--- config.mk ---
export PLATFORM = asap7
export DESIGN_NAME = jtbubl_snd_comm
export DESIGN_NICKNAME = d
export VERILOG_FILES = /design/src/rtl/jtbubl_snd_comm.sv
export SDC_FILE = /design/constraint.sdc
export NUM_CORES = 1
export LEC_CHECK = 0
export ABC_AREA = 1
export BUFFER_PORTS_ARGS = -buffer_cell BUFx2_ASAP7_75t_R
export CORE_ASPECT_RATIO = 0.9
export CORE_UTILIZATION = 50
export CORNER = TC
export CTS_CLUSTER_DIAMETER = 25
export DETAILED_ROUTE_END_ITERATION = 8
export PLACE_DENSITY = 0.82
export SLEW_MARGIN = 10
export SYNTH_ARGS = -nofsm -noshare
export SYNTH_HDL_FRONTEND = slang
export SYNTH_SLANG_ARGS = --single-unit
--- constraint.sdc ---
# times in ps, capacitances in fF
create_clock -name clk -period 275 [get_ports clk]
set_clock_uncertainty 20 [all_clocks]
set_input_delay 13.75 -clock clk [delete_from_list [all_inputs] [get_ports clk]]
set_output_delay 13.75 -clock clk [all_outputs]
set_load 3 [all_outputs]
--- src/rtl/jtbubl_snd_comm.sv ---
// jtbubl_snd_comm
//   Main-CPU side of the main/sound command link. Command bytes written by the
//   main CPU are queued in a small FIFO and handed to the sound CPU one at a
//   time; the next byte only goes out after the sound CPU has taken the
//   previous one (snd_flag round trip). Replies from the sound CPU are captured
//   into a reply register with a pending flag and an optional interrupt. The
//   block also owns the sound-CPU reset line.
//
// Ports
//   clk, rst               system clock, synchronous active-high reset
//   cs, addr, rd_n, wr_n   main-CPU bus access (strobes active low)
//   cpu_dout               main-CPU write data
//   dout                   registered read data
//   snd_latch, snd_stb     command byte to the sound CPU and its 1-cycle strobe
//   snd_flag               sound CPU has a command pending (not yet read)
//   main_latch, main_stb   reply byte from the sound CPU and its strobe
//   main_flag              reply pending for the main CPU
//   int_n                  main-CPU interrupt, active low
//   snd_rstn               sound-CPU reset, active low
module jtbubl_snd_comm #(
   parameter int unsigned FIFO_AW = 2,
   parameter int unsigned TOUT    = 15
) (
   input  logic       clk,
   input  logic       rst,
   input  logic       cs,
   input  logic [1:0] addr,
   input  logic       rd_n,
   input  logic       wr_n,
   input  logic [7:0] cpu_dout,
   output logic [7:0] dout,
   output logic [7:0] snd_latch,
   output logic       snd_stb,
   input  logic       snd_flag,
   input  logic [7:0] main_latch,
   input  logic       main_stb,
   output logic       main_flag,
   output logic       int_n,
   output logic       snd_rstn
);

   localparam int unsigned Depth = 2 ** FIFO_AW;
   localparam int unsigned CntW  = $clog2(TOUT + 1);
   localparam logic [FIFO_AW:0] FullCnt = (FIFO_AW + 1)'(Depth);

   typedef enum logic [1:0] {StIdle, StSend, StAck, StDrain} state_e;

   state_e              state_q, state_d;
   logic [CntW-1:0]     tcnt_q, tcnt_d;

   logic                wr_l_q, rd_l_q;
   logic                wr_start, rd_start;
   logic                irq_en_q, cmd_ovf_q, rep_lost_q;
   logic [7:0]          reply_q, latch_q;

   logic [7:0]          mem [Depth];
   logic [FIFO_AW-1:0]  wr_ptr_q, rd_ptr_q;
   logic [FIFO_AW:0]    count_q;
   logic                empty, full;
   logic                push_req, push_ok, pop, flush, ovf_set;
   logic                ctrl_wr;

   // Side effects fire only on the first cycle of an access.
   assign wr_start = cs & ~wr_n & ~wr_l_q;
   assign rd_start = cs & ~rd_n & ~rd_l_q;
   assign ctrl_wr  = wr_start & (addr == 2'd1);

   assign empty    = (count_q == '0);
   assign full     = (count_q == FullCnt);

   // Holding the sound CPU in reset keeps the queue empty.
   assign flush    = (wr_start & (addr == 2'd2)) | ~snd_rstn;
   // A SEND whose byte was flushed away ends without a strobe.
   assign pop      = (state_q == StSend) & ~empty & snd_rstn;
   assign push_req = wr_start & (addr == 2'd0);
   // A pop in the same cycle frees a slot, so a full FIFO still accepts.
   assign push_ok  = push_req & (~full | pop);
   assign ovf_set  = push_req & full & ~pop;

   assign snd_stb   = pop;
   assign snd_latch = pop ? mem[rd_ptr_q] : latch_q;
   assign int_n     = ~(irq_en_q & main_flag);

   always_ff @(posedge clk) begin
      if (push_ok) mem[wr_ptr_q] <= cpu_dout;
   end

   always_ff @(posedge clk) begin
      if (rst || flush) begin
         wr_ptr_q <= '0;
         rd_ptr_q <= '0;
         count_q  <= '0;
      end else begin
         if (push_ok) wr_ptr_q <= wr_ptr_q + FIFO_AW'(1);
         if (pop)     rd_ptr_q <= rd_ptr_q + FIFO_AW'(1);
         if (push_ok && !pop)      count_q <= count_q + (FIFO_AW + 1)'(1);
         else if (!push_ok && pop) count_q <= count_q - (FIFO_AW + 1)'(1);
      end
   end

   always_comb begin
      state_d = state_q;
      tcnt_d  = tcnt_q;
      if (!snd_rstn) begin
         state_d = StIdle;
      end else begin
         unique case (state_q)
            StIdle:  if (!empty && !snd_flag) state_d = StSend;
            StSend: begin
               if (empty) begin
                  state_d = StIdle;
               end else begin
                  state_d = StAck;
                  tcnt_d  = '0;
               end
            end
            StAck: begin
               if (snd_flag) begin
                  state_d = StDrain;
               end else if (tcnt_q >= CntW'(TOUT - 1)) begin
                  // Counter reaches TOUT on this edge; the popped byte is given up.
                  state_d = StIdle;
                  tcnt_d  = CntW'(TOUT);
               end else begin
                  tcnt_d  = tcnt_q + CntW'(1);
               end
            end
            StDrain: if (!snd_flag) state_d = StIdle;
            default: state_d = StIdle;
         endcase
      end
   end

   always_ff @(posedge clk) begin
      if (rst) begin
         state_q    <= StIdle;
         tcnt_q     <= '0;
         wr_l_q     <= 1'b0;
         rd_l_q     <= 1'b0;
         latch_q    <= 8'h00;
         snd_rstn   <= 1'b0;
         irq_en_q   <= 1'b0;
         cmd_ovf_q  <= 1'b0;
         rep_lost_q <= 1'b0;
         reply_q    <= 8'h00;
         main_flag  <= 1'b0;
         dout       <= 8'hFF;
      end else begin
         state_q <= state_d;
         tcnt_q  <= tcnt_d;
         wr_l_q  <= cs & ~wr_n;
         rd_l_q  <= cs & ~rd_n;
         if (pop) latch_q <= mem[rd_ptr_q];

         if (ctrl_wr) begin
            snd_rstn <= ~cpu_dout[0];
            irq_en_q <= cpu_dout[1];
            if (cpu_dout[7]) begin
               cmd_ovf_q  <= 1'b0;
               rep_lost_q <= 1'b0;
            end
         end
         if (ovf_set) cmd_ovf_q <= 1'b1;

         // A new reply wins over a simultaneous read of the reply register.
         if (main_stb) begin
            reply_q   <= main_latch;
            main_flag <= 1'b1;
            if (main_flag) rep_lost_q <= 1'b1;
         end else if (rd_start && addr == 2'd0) begin
            main_flag <= 1'b0;
         end

         unique case (addr)
            2'd0:    dout <= reply_q;
            2'd1:    dout <= {~snd_rstn, irq_en_q, rep_lost_q, cmd_ovf_q,
                              full, empty, snd_flag, main_flag};
            default: dout <= 8'hFF;
         endcase
      end
   end

endmodule
==> metrics.csv, run 1 <==
stage;metric;value;unit
run_status;status;finished with violations;
run_status;violations;negative setup slack;
global_route;vias_in_the_first_global_route;4193;
cts;cts_inserted_buffers;9;
cts;htree_num_levels;3;
global_route;grt_pass1_wl;1960;um
flow_run;maxCapViolCount;0;
drt;ant_nets;0;
place;dp_hpwl;709;um
synth;synth.yosys.seq_area_share;41.8;%
synth;synth_xor_xnor_area_share;0.295;%
synth;synth_comb_area_leader;compound AO/OA/AOI/OAI gates;
timing;max_freq;3.13;GHz
cells_and_area;post_route_standard_cell_area_excluding_fillers;72.3;um2
drt;route.detailed.drc;0;
power;largest_vdd_supply_drop;6590;uV
timing;final_max_slew_viol_count;0;
cts;clk_root_buffer_cell;BUFx4_ASAP7_75t_R;
setup_path;slowest_cell_delay_on_critical_path;63;ps
floorplanning;die_area;154;um2
synth;synthCells;422;
floorplanning;die_height;11.9;um
global_route;grt_max_degree;25;
floorplanning;i_o_pin_total;45;
drt;detail_routed_via_count_per_cell;7.00;
setup_path;cp_data_arrival_time;286;ps
cells_and_area;nFillCells;383;
cells_and_area;most_common_cell_after_layout_fill_and_taps_aside;BUFx2_ASAP7_75t_R;
global_route;grt_overflow;0;
place;post_dp_cell_area;60.9;um2
cells_and_area;final_layout_size_suffix_gt1_share;41.7;%
cts;cts.reportedPaths.clkPinSlew;25;ps
cells_and_area;area.growth.synth_to_final;33.0;%
synth;synth_adder_area_share;0;%
power;power-per-cell-area;10000;nW/um2
drt;m4RoutedLength;147;um
cts;clockBufferDepth;2;
place;dp_worst_setup_slack;1.12;ps
cts;cts_tree;built;
timing;setup_repair_after_global_routing_missed_its_margin;true;
cts;clock_sink_count;78;
cells_and_area;nNetsFinal;596;
drt;firstDrtPassIters;4;
synth;synth_compound_area_share;25.7;%
synth;yosysWarnings;1;
cells_and_area;n_antenna_cell;0;
timing;fin_crit_period;320;ps
drt;m3RoutedLength;681;um
drt;dr_total_vias;4537;
timing;max_slew.worst_pin.slew;89.7;ps
global_route;global_router_s_overall_resource_usage;9.94;%
floorplanning;design.core.area;107;um2
synth;synth.net_count;447;
synth;synth_top_cells_by_area;DFFHQNx1_ASAP7_75t_R (42%), AO21x1_ASAP7_75t_R (11%), NAND3x1_ASAP7_75t_R (6.5%);
timing;timing.final.crit_share;116;%
place;io_buffer_count;44;
setup_path;worst_setup_path_end_kind;primary output;
cells_and_area;most_frequent_cells_in_the_layout;BUFx2_ASAP7_75t_R (114), DFFHQNx1_ASAP7_75t_R (77), AO21x1_ASAP7_75t_R (66), INVx1_ASAP7_75t_R (57), NAND2x1_ASAP7_75t_R (38);
setup_path;path_class;register to primary output;
floorplanning;floorplan.initialDensity;51.0;%
synth;mappedNetlistArea;54.4;um2
setup_path;crit_path_top_delay_cell;DFFHQNx1_ASAP7_75t_R;
drt;post_drt_wl_per_cell;2.05;um
setup_path;required;241;ps
synth;post_synthesis_cell_type_with_the_largest_combined_area;DFFHQNx1_ASAP7_75t_R;
worst_hold_path;worstHoldPathType;input pin to register;
synth;simple_gate_portion_of_the_synthesized_area;24.4;%
power;power_leakage;71.1;nW
timing;post-route-worst-setup-slack;-44.5;ps
setup_path;critical_path.cell_chain;INVx3, NOR2x2, OAI21x1, NOR2x2, BUFx12f, NOR2x1, AO21x1, BUFx3;
floorplanning;chipWidth;13.0;um
synth;avgSynthCellArea;0.129;um2
drt;wl_m2;436;um
drt;routed_wl;1330;um
synth;synth.top_cell.area_share;41.8;%
synth;yosys.cell_types.count;24;
setup_path;cp_max_fo;11;
cts;clock_latency_of_the_later_clocked_register_in_the_worst_skew_pair;65;ps
timing;setup-violations-final;43;
floorplanning;rows;36;
place;gpl.final_weighted_congestion;0.563;
synth;postSynthRegisterBits;78;
setup_path;path_common_cell;NOR2x2_ASAP7_75t_R;
timing;slew_hr;72.0;%
setup_path;start_kind;register;
timing;finalHoldViolCount;0;
drt;number_of_drc_violations_after_detailed_routing_iteration_0;105;
==> final timing paths <==
kind                               startpoint            to  slack, ps  depth (start not counted)
worst min-delay path            main_latch[5]    reply_q[5]        0.3                          5
worst max-delay path               state_q[1]  snd_latch[6]        -45                          8
worst max register to register     state_q[1]     mem[2][1]        -40                         11
worst min register to register      mem[3][5]     mem[3][5]         32                          1
==> kinds of logic after synthesis <==
| family | count (synthesis) |
|---|---|
| AND/OR/NAND/NOR | 129 |
| flip-flops | 78 |
| buffers and inverters | 78 |
| AO/OA/AOI/OAI | 136 |
| XOR/XNOR | 1 |
==> per-stage QoR <==
step	instances	hold WS (ps)	utilization, %	setup TNS [ps]	total power, W
3_3_place_gp	547	18.5	57.1	0	0.000449
4_1_cts	645	0.293	66.3	-461	0.000710
2_1_floorplan	422	-11.5	-	-571	0.000431
5_1_grt	648	-0.00556	67.9	-1608	0.000736
3_5_place_dp	547	19.4	57.1	0	0.000450
6_report	648	0.252	67.9	-1312	0.000723
==> critical path, delay by kind of cell (launching register included) <==
family,cells,cell delay (ps)
compound gates,2,45
simple gates,3,47
buf+inv,3,60
flops,1,63
==> repair_timing <==
| item | 4_1_cts | 5_1_grt |
|---|---|---|
| setup buffers | 6 | 2 |
| cloned | 1 | 1 |
| endpoints found under the hold margin | 59 | 0 |
| pin swaps | 11 | 11 |
| hold buffers | 75 | 0 |
| resized for setup | 21 | 16 |
| setup endpoints to repair | 18 | 49 |
==> report_power, final <==
part	leakage [nW]	switching, W	total (W)	internal, W
Clock	2.69	0.000121	0.000258	0.000137
Sequential	17.2	0.00000736	0.000359	0.000352
Combinational	51.2	0.0000506	0.000106	0.0000554
Total	71.1	0.000178	0.000723	0.000545
==> Yosys cell counts, drive strengths merged <==
cell,instances
DFFHQN,78
OA211,3
AO221,8
AO21,66
OR3,20
OR4,1
INV,61
NAND3,22
NAND2,38
OAI21,23
AND3,4
AND2,17
XOR2,1
AOI21,12
NOR3,1
BUF,17
OA21,22
AOI211,2
NOR2,26
==> area by class of cell <==
| class | count | area, um2 | area share [%] |
|---|---|---|---|
| Sequential cell | 78 | 22.8 | 31.5 |
| Clock buffer | 15 | 1.98 | 2.74 |
| Inverter | 61 | 2.74 | 3.79 |
| Clock inverter | 1 | 0.0729 | 0.101 |
| Multi-Input combinational cell | 266 | 29.6 | 40.9 |
| Tap cell | 72 | 2.10 | 2.90 |
| Timing Repair Buffer | 155 | 13.0 | 18.0 |
==> registers in the layout, indices dropped and copies added (netlist names), named ones only <==
register,count
state_q,2
count_q,3
rd_ptr_q,2
dout,8
cmd_ovf_q,1
irq_en_q,1
latch_q,8
tcnt_q,4
rd_l_q,1
snd_rstn,1
rep_lost_q,1
reply_q,8
wr_l_q,1
mem,32
main_flag,1
wr_ptr_q,2
==> per-layer routing <==
| layer | global-route usage (%) | part of all wire (%) | vias up |
|---|---|---|---|
| M2 | 22.1 | 33 | 2413 |
| M1 | - | - | 1679 |
| M6 | 0 | 0 | 0 |
| M5 | 3.74 | 4.6 | 4 |
| M7 | 0 | 0 | - |
| M3 | 20.9 | 51 | 363 |
| M4 | 1.54 | 11 | 78 |
(Power assumes the default switching activity.)
==> run 2, diff against run 1 <==
PLACE_DENSITY = 0.79   (was 0.82)
clock period = 380 ps   (was 275 ps; I/O delays follow)
==> run 2 against run 1 <==
The flow finishes with violations (negative hold slack). Via count down 14%. First-iteration DRC count is 19% lower. Die area did not move. Critical path depth unchanged. Largest power group unchanged.
==> metrics.csv, run 2 (synthesized netlist as in run 1, its figures left out) <==
stage;metric;value;unit
global_route;grt_pass1_wl;1680;um
floorplanning;die_height;11.9;um
global_route;vias_in_the_first_global_route;3788;
drt;firstDrtPassIters;7;
setup_path;worstReg2RegStart;state_q[1];
setup_path;path_common_cell;NOR2x2_ASAP7_75t_R;
global_route;grt_overflow;0;
setup_path;start_kind;register;
timing;fin_crit_period;363;ps
floorplanning;i_o_pin_total;45;
setup_path;cp_data_arrival_time;324;ps
cts;clock_latency_of_the_later_clocked_register_in_the_worst_skew_pair;63;ps
drt;ant_nets;0;
timing;slew_hr;66.9;%
flow_run;maxCapViolCount;0;
drt;detail_routed_via_count_per_cell;6.39;
cells_and_area;largest_register;mem;
setup_path;path_class;register to primary output;
cells_and_area;stdcell_count;611;
setup_path;crit_path_end;snd_latch[6];
cells_and_area;finalCoreUtilization;61.7;%
cells_and_area;most_common_cell_after_layout_fill_and_taps_aside;BUFx2_ASAP7_75t_R;
run_status;status;finished with violations;
floorplanning;die_area;154;um2
cells_and_area;most_frequent_cells_in_the_layout;BUFx2_ASAP7_75t_R (112), DFFHQNx1_ASAP7_75t_R (78), AO21x1_ASAP7_75t_R (66), INVx1_ASAP7_75t_R (60), NAND2x1_ASAP7_75t_R (38);
timing;finalHoldViolCount;1;
setup_path;worstSetupStartpoint;state_q[1];
setup_path;crit_family;buffers and inverters;
timing;final_max_slew_viol_count;0;
setup_path;cp_max_fo;21;
cts;cts_inserted_buffers;9;
place;gpl.final_weighted_congestion;0.575;
cts;cts.reportedPaths.clkPinSlew;24;ps
drt;route.detailed.drc;0;
floorplanning;design.core.area;107;um2
drt;dr_total_vias;3907;
timing;holdWs;-0.277;ps
cts;cts_tree;built;
cells_and_area;nNetsFinal;560;
cts;clock_sink_count;78;
cells_and_area;final_layout_size_suffix_gt1_share;33.8;%
setup_path;crit_path_top_delay_cell;DFFHQNx1_ASAP7_75t_R;
power;largest_vdd_supply_drop;5310;uV
timing;setup-violations-final;0;
place;io_buffer_count;44;
place;placed_cells_incl_taps;527;
global_route;global_router_s_overall_resource_usage;8.40;%
worst_hold_path;worstHoldPathType;input pin to register;
cts;clockBufferDepth;2;
power;power_leakage;59.3;nW
timing;max_freq;2.76;GHz
floorplanning;floorplan.initialDensity;51.0;%
drt;routed_wl;1010;um
power;power-per-cell-area;7680;nW/um2
drt;number_of_drc_violations_after_detailed_routing_iteration_0;85;
setup_path;worst_setup_path_end_kind;primary output;
drt;m3RoutedLength;480;um
place;dp_hpwl;700;um
setup_path;rrSetupSlack;51;ps
setup_path;worstRegToRegCells;10;
setup_path;required;341;ps
timing;setup_repair_after_global_routing_missed_its_margin;false;
cts;clk_root_buffer_cell;BUFx4_ASAP7_75t_R;
timing;max_slew.worst_pin.slew;106;ps
setup_path;slowest_cell_delay_on_critical_path;66;ps
drt;m4RoutedLength;84;um
global_route;grt_max_degree;25;
timing;timing.final.crit_share;95.5;%
cells_and_area;n_antenna_cell;0;
setup_path;critical_path.cell_chain;INVx3, NOR2x2, OAI21x1, NOR2x2, BUFx4f, NOR2x1, AO21x1, BUFx2;
drt;post_drt_wl_per_cell;1.66;um
run_status;violations;negative hold slack;
timing;tns;0;ps
drt;wl_m2;410;um
setup_path;critical_path_depth;8;
setup_path;cp.buffers_inverters;3;
cts;htree_num_levels;3;
cells_and_area;flip_flop_count_of_the_largest_register_all_copies_and_words_added;32;
cells_and_area;area.growth.synth_to_final;20.9;%
floorplanning;rows;36;
floorplanning;chipWidth;13.0;um
setup_path;timing.rr.end;mem[3][1];
## run 2: metal layers
| layer | vias up | track usage [%] | part of all wire (%) |
|---|---|---|---|
| M1 | 1622 | - | - |
| M2 | 2043 | 19.9 | 40 |
| M3 | 202 | 16.5 | 47 |
| M4 | 38 | 1.85 | 8.3 |
| M5 | 2 | 2.76 | 3.8 |
| M6 | 0 | 0 | 0 |
| M7 | - | 0 | 0 |
## run 2: worst min-delay path by stage
stage / depth (start not counted) / to / startpoint / slack (ps)
6_report: 5 / mem[1][1] / cpu_dout[1] / -0.3
5_1_grt: 5 / mem[3][6] / cpu_dout[6] / 0.5
4_1_cts: 5 / mem[2][1] / cpu_dout[1] / 0.2
3_5_place_dp: 2 / rep_lost_q / rst / 23
3_3_place_gp: 2 / rep_lost_q / rst / 23
2_1_floorplan: 1 / cmd_ovf_q / rst / -6
## run 2: worst register-to-register path: cells and delay by family (launching register included)
kind | cells | stage delay, ps
AOI/OAI and AO/OA | 3 | 62
buffers and inverters | 3 | 85
DFF | 1 | 65
and+or+nand+nor | 4 | 90
## run 2: area by class of cell
cell class,instances,area [um2]
clock inverter,1,0.0729
multi-input combinational,266,27.4
fill,481,40.8
clock buffer,14,1.91
sequential,78,22.7
inverter,61,2.70
timing repair buffer,119,8.81
tap,72,2.10
## run 2: report_power, final
part           total (W)  internal, W  switching (W)
Clock           0.000177    0.0000950      0.0000815
Combinational  0.0000683    0.0000363      0.0000320
Sequential      0.000260     0.000255     0.00000507
Total           0.000505     0.000386       0.000119
## run 2: what timing repair did
| action | 4_1_cts | 5_1_grt |
|---|---|---|
| setup buffers | 0 | 1 |
| hold buffers | 67 | 1 |
| resized for setup | 0 | 1 |
| endpoints found under the hold margin | 58 | 1 |
| endpoints found under the setup margin | 0 | 8 |
## run 2: through the flow
| stage | total power, W | setup WS (ps) | cell area [um2] | hold WS [ps] |
|---|---|---|---|---|
| global placement | 0.000325 | 65.9 | 58.7 | 23.1 |
| finish | 0.000505 | 17.3 | 65.7 | -0.277 |
| global route | 0.000516 | 5.36 | 65.7 | 0.477 |
| CTS | 0.000505 | 1.17 | 65.5 | 0.195 |
| detailed placement | 0.000325 | 59.2 | 58.7 | 23.4 |
| floorplan | 0.000312 | 80.1 | 54.4 | -6.29 |
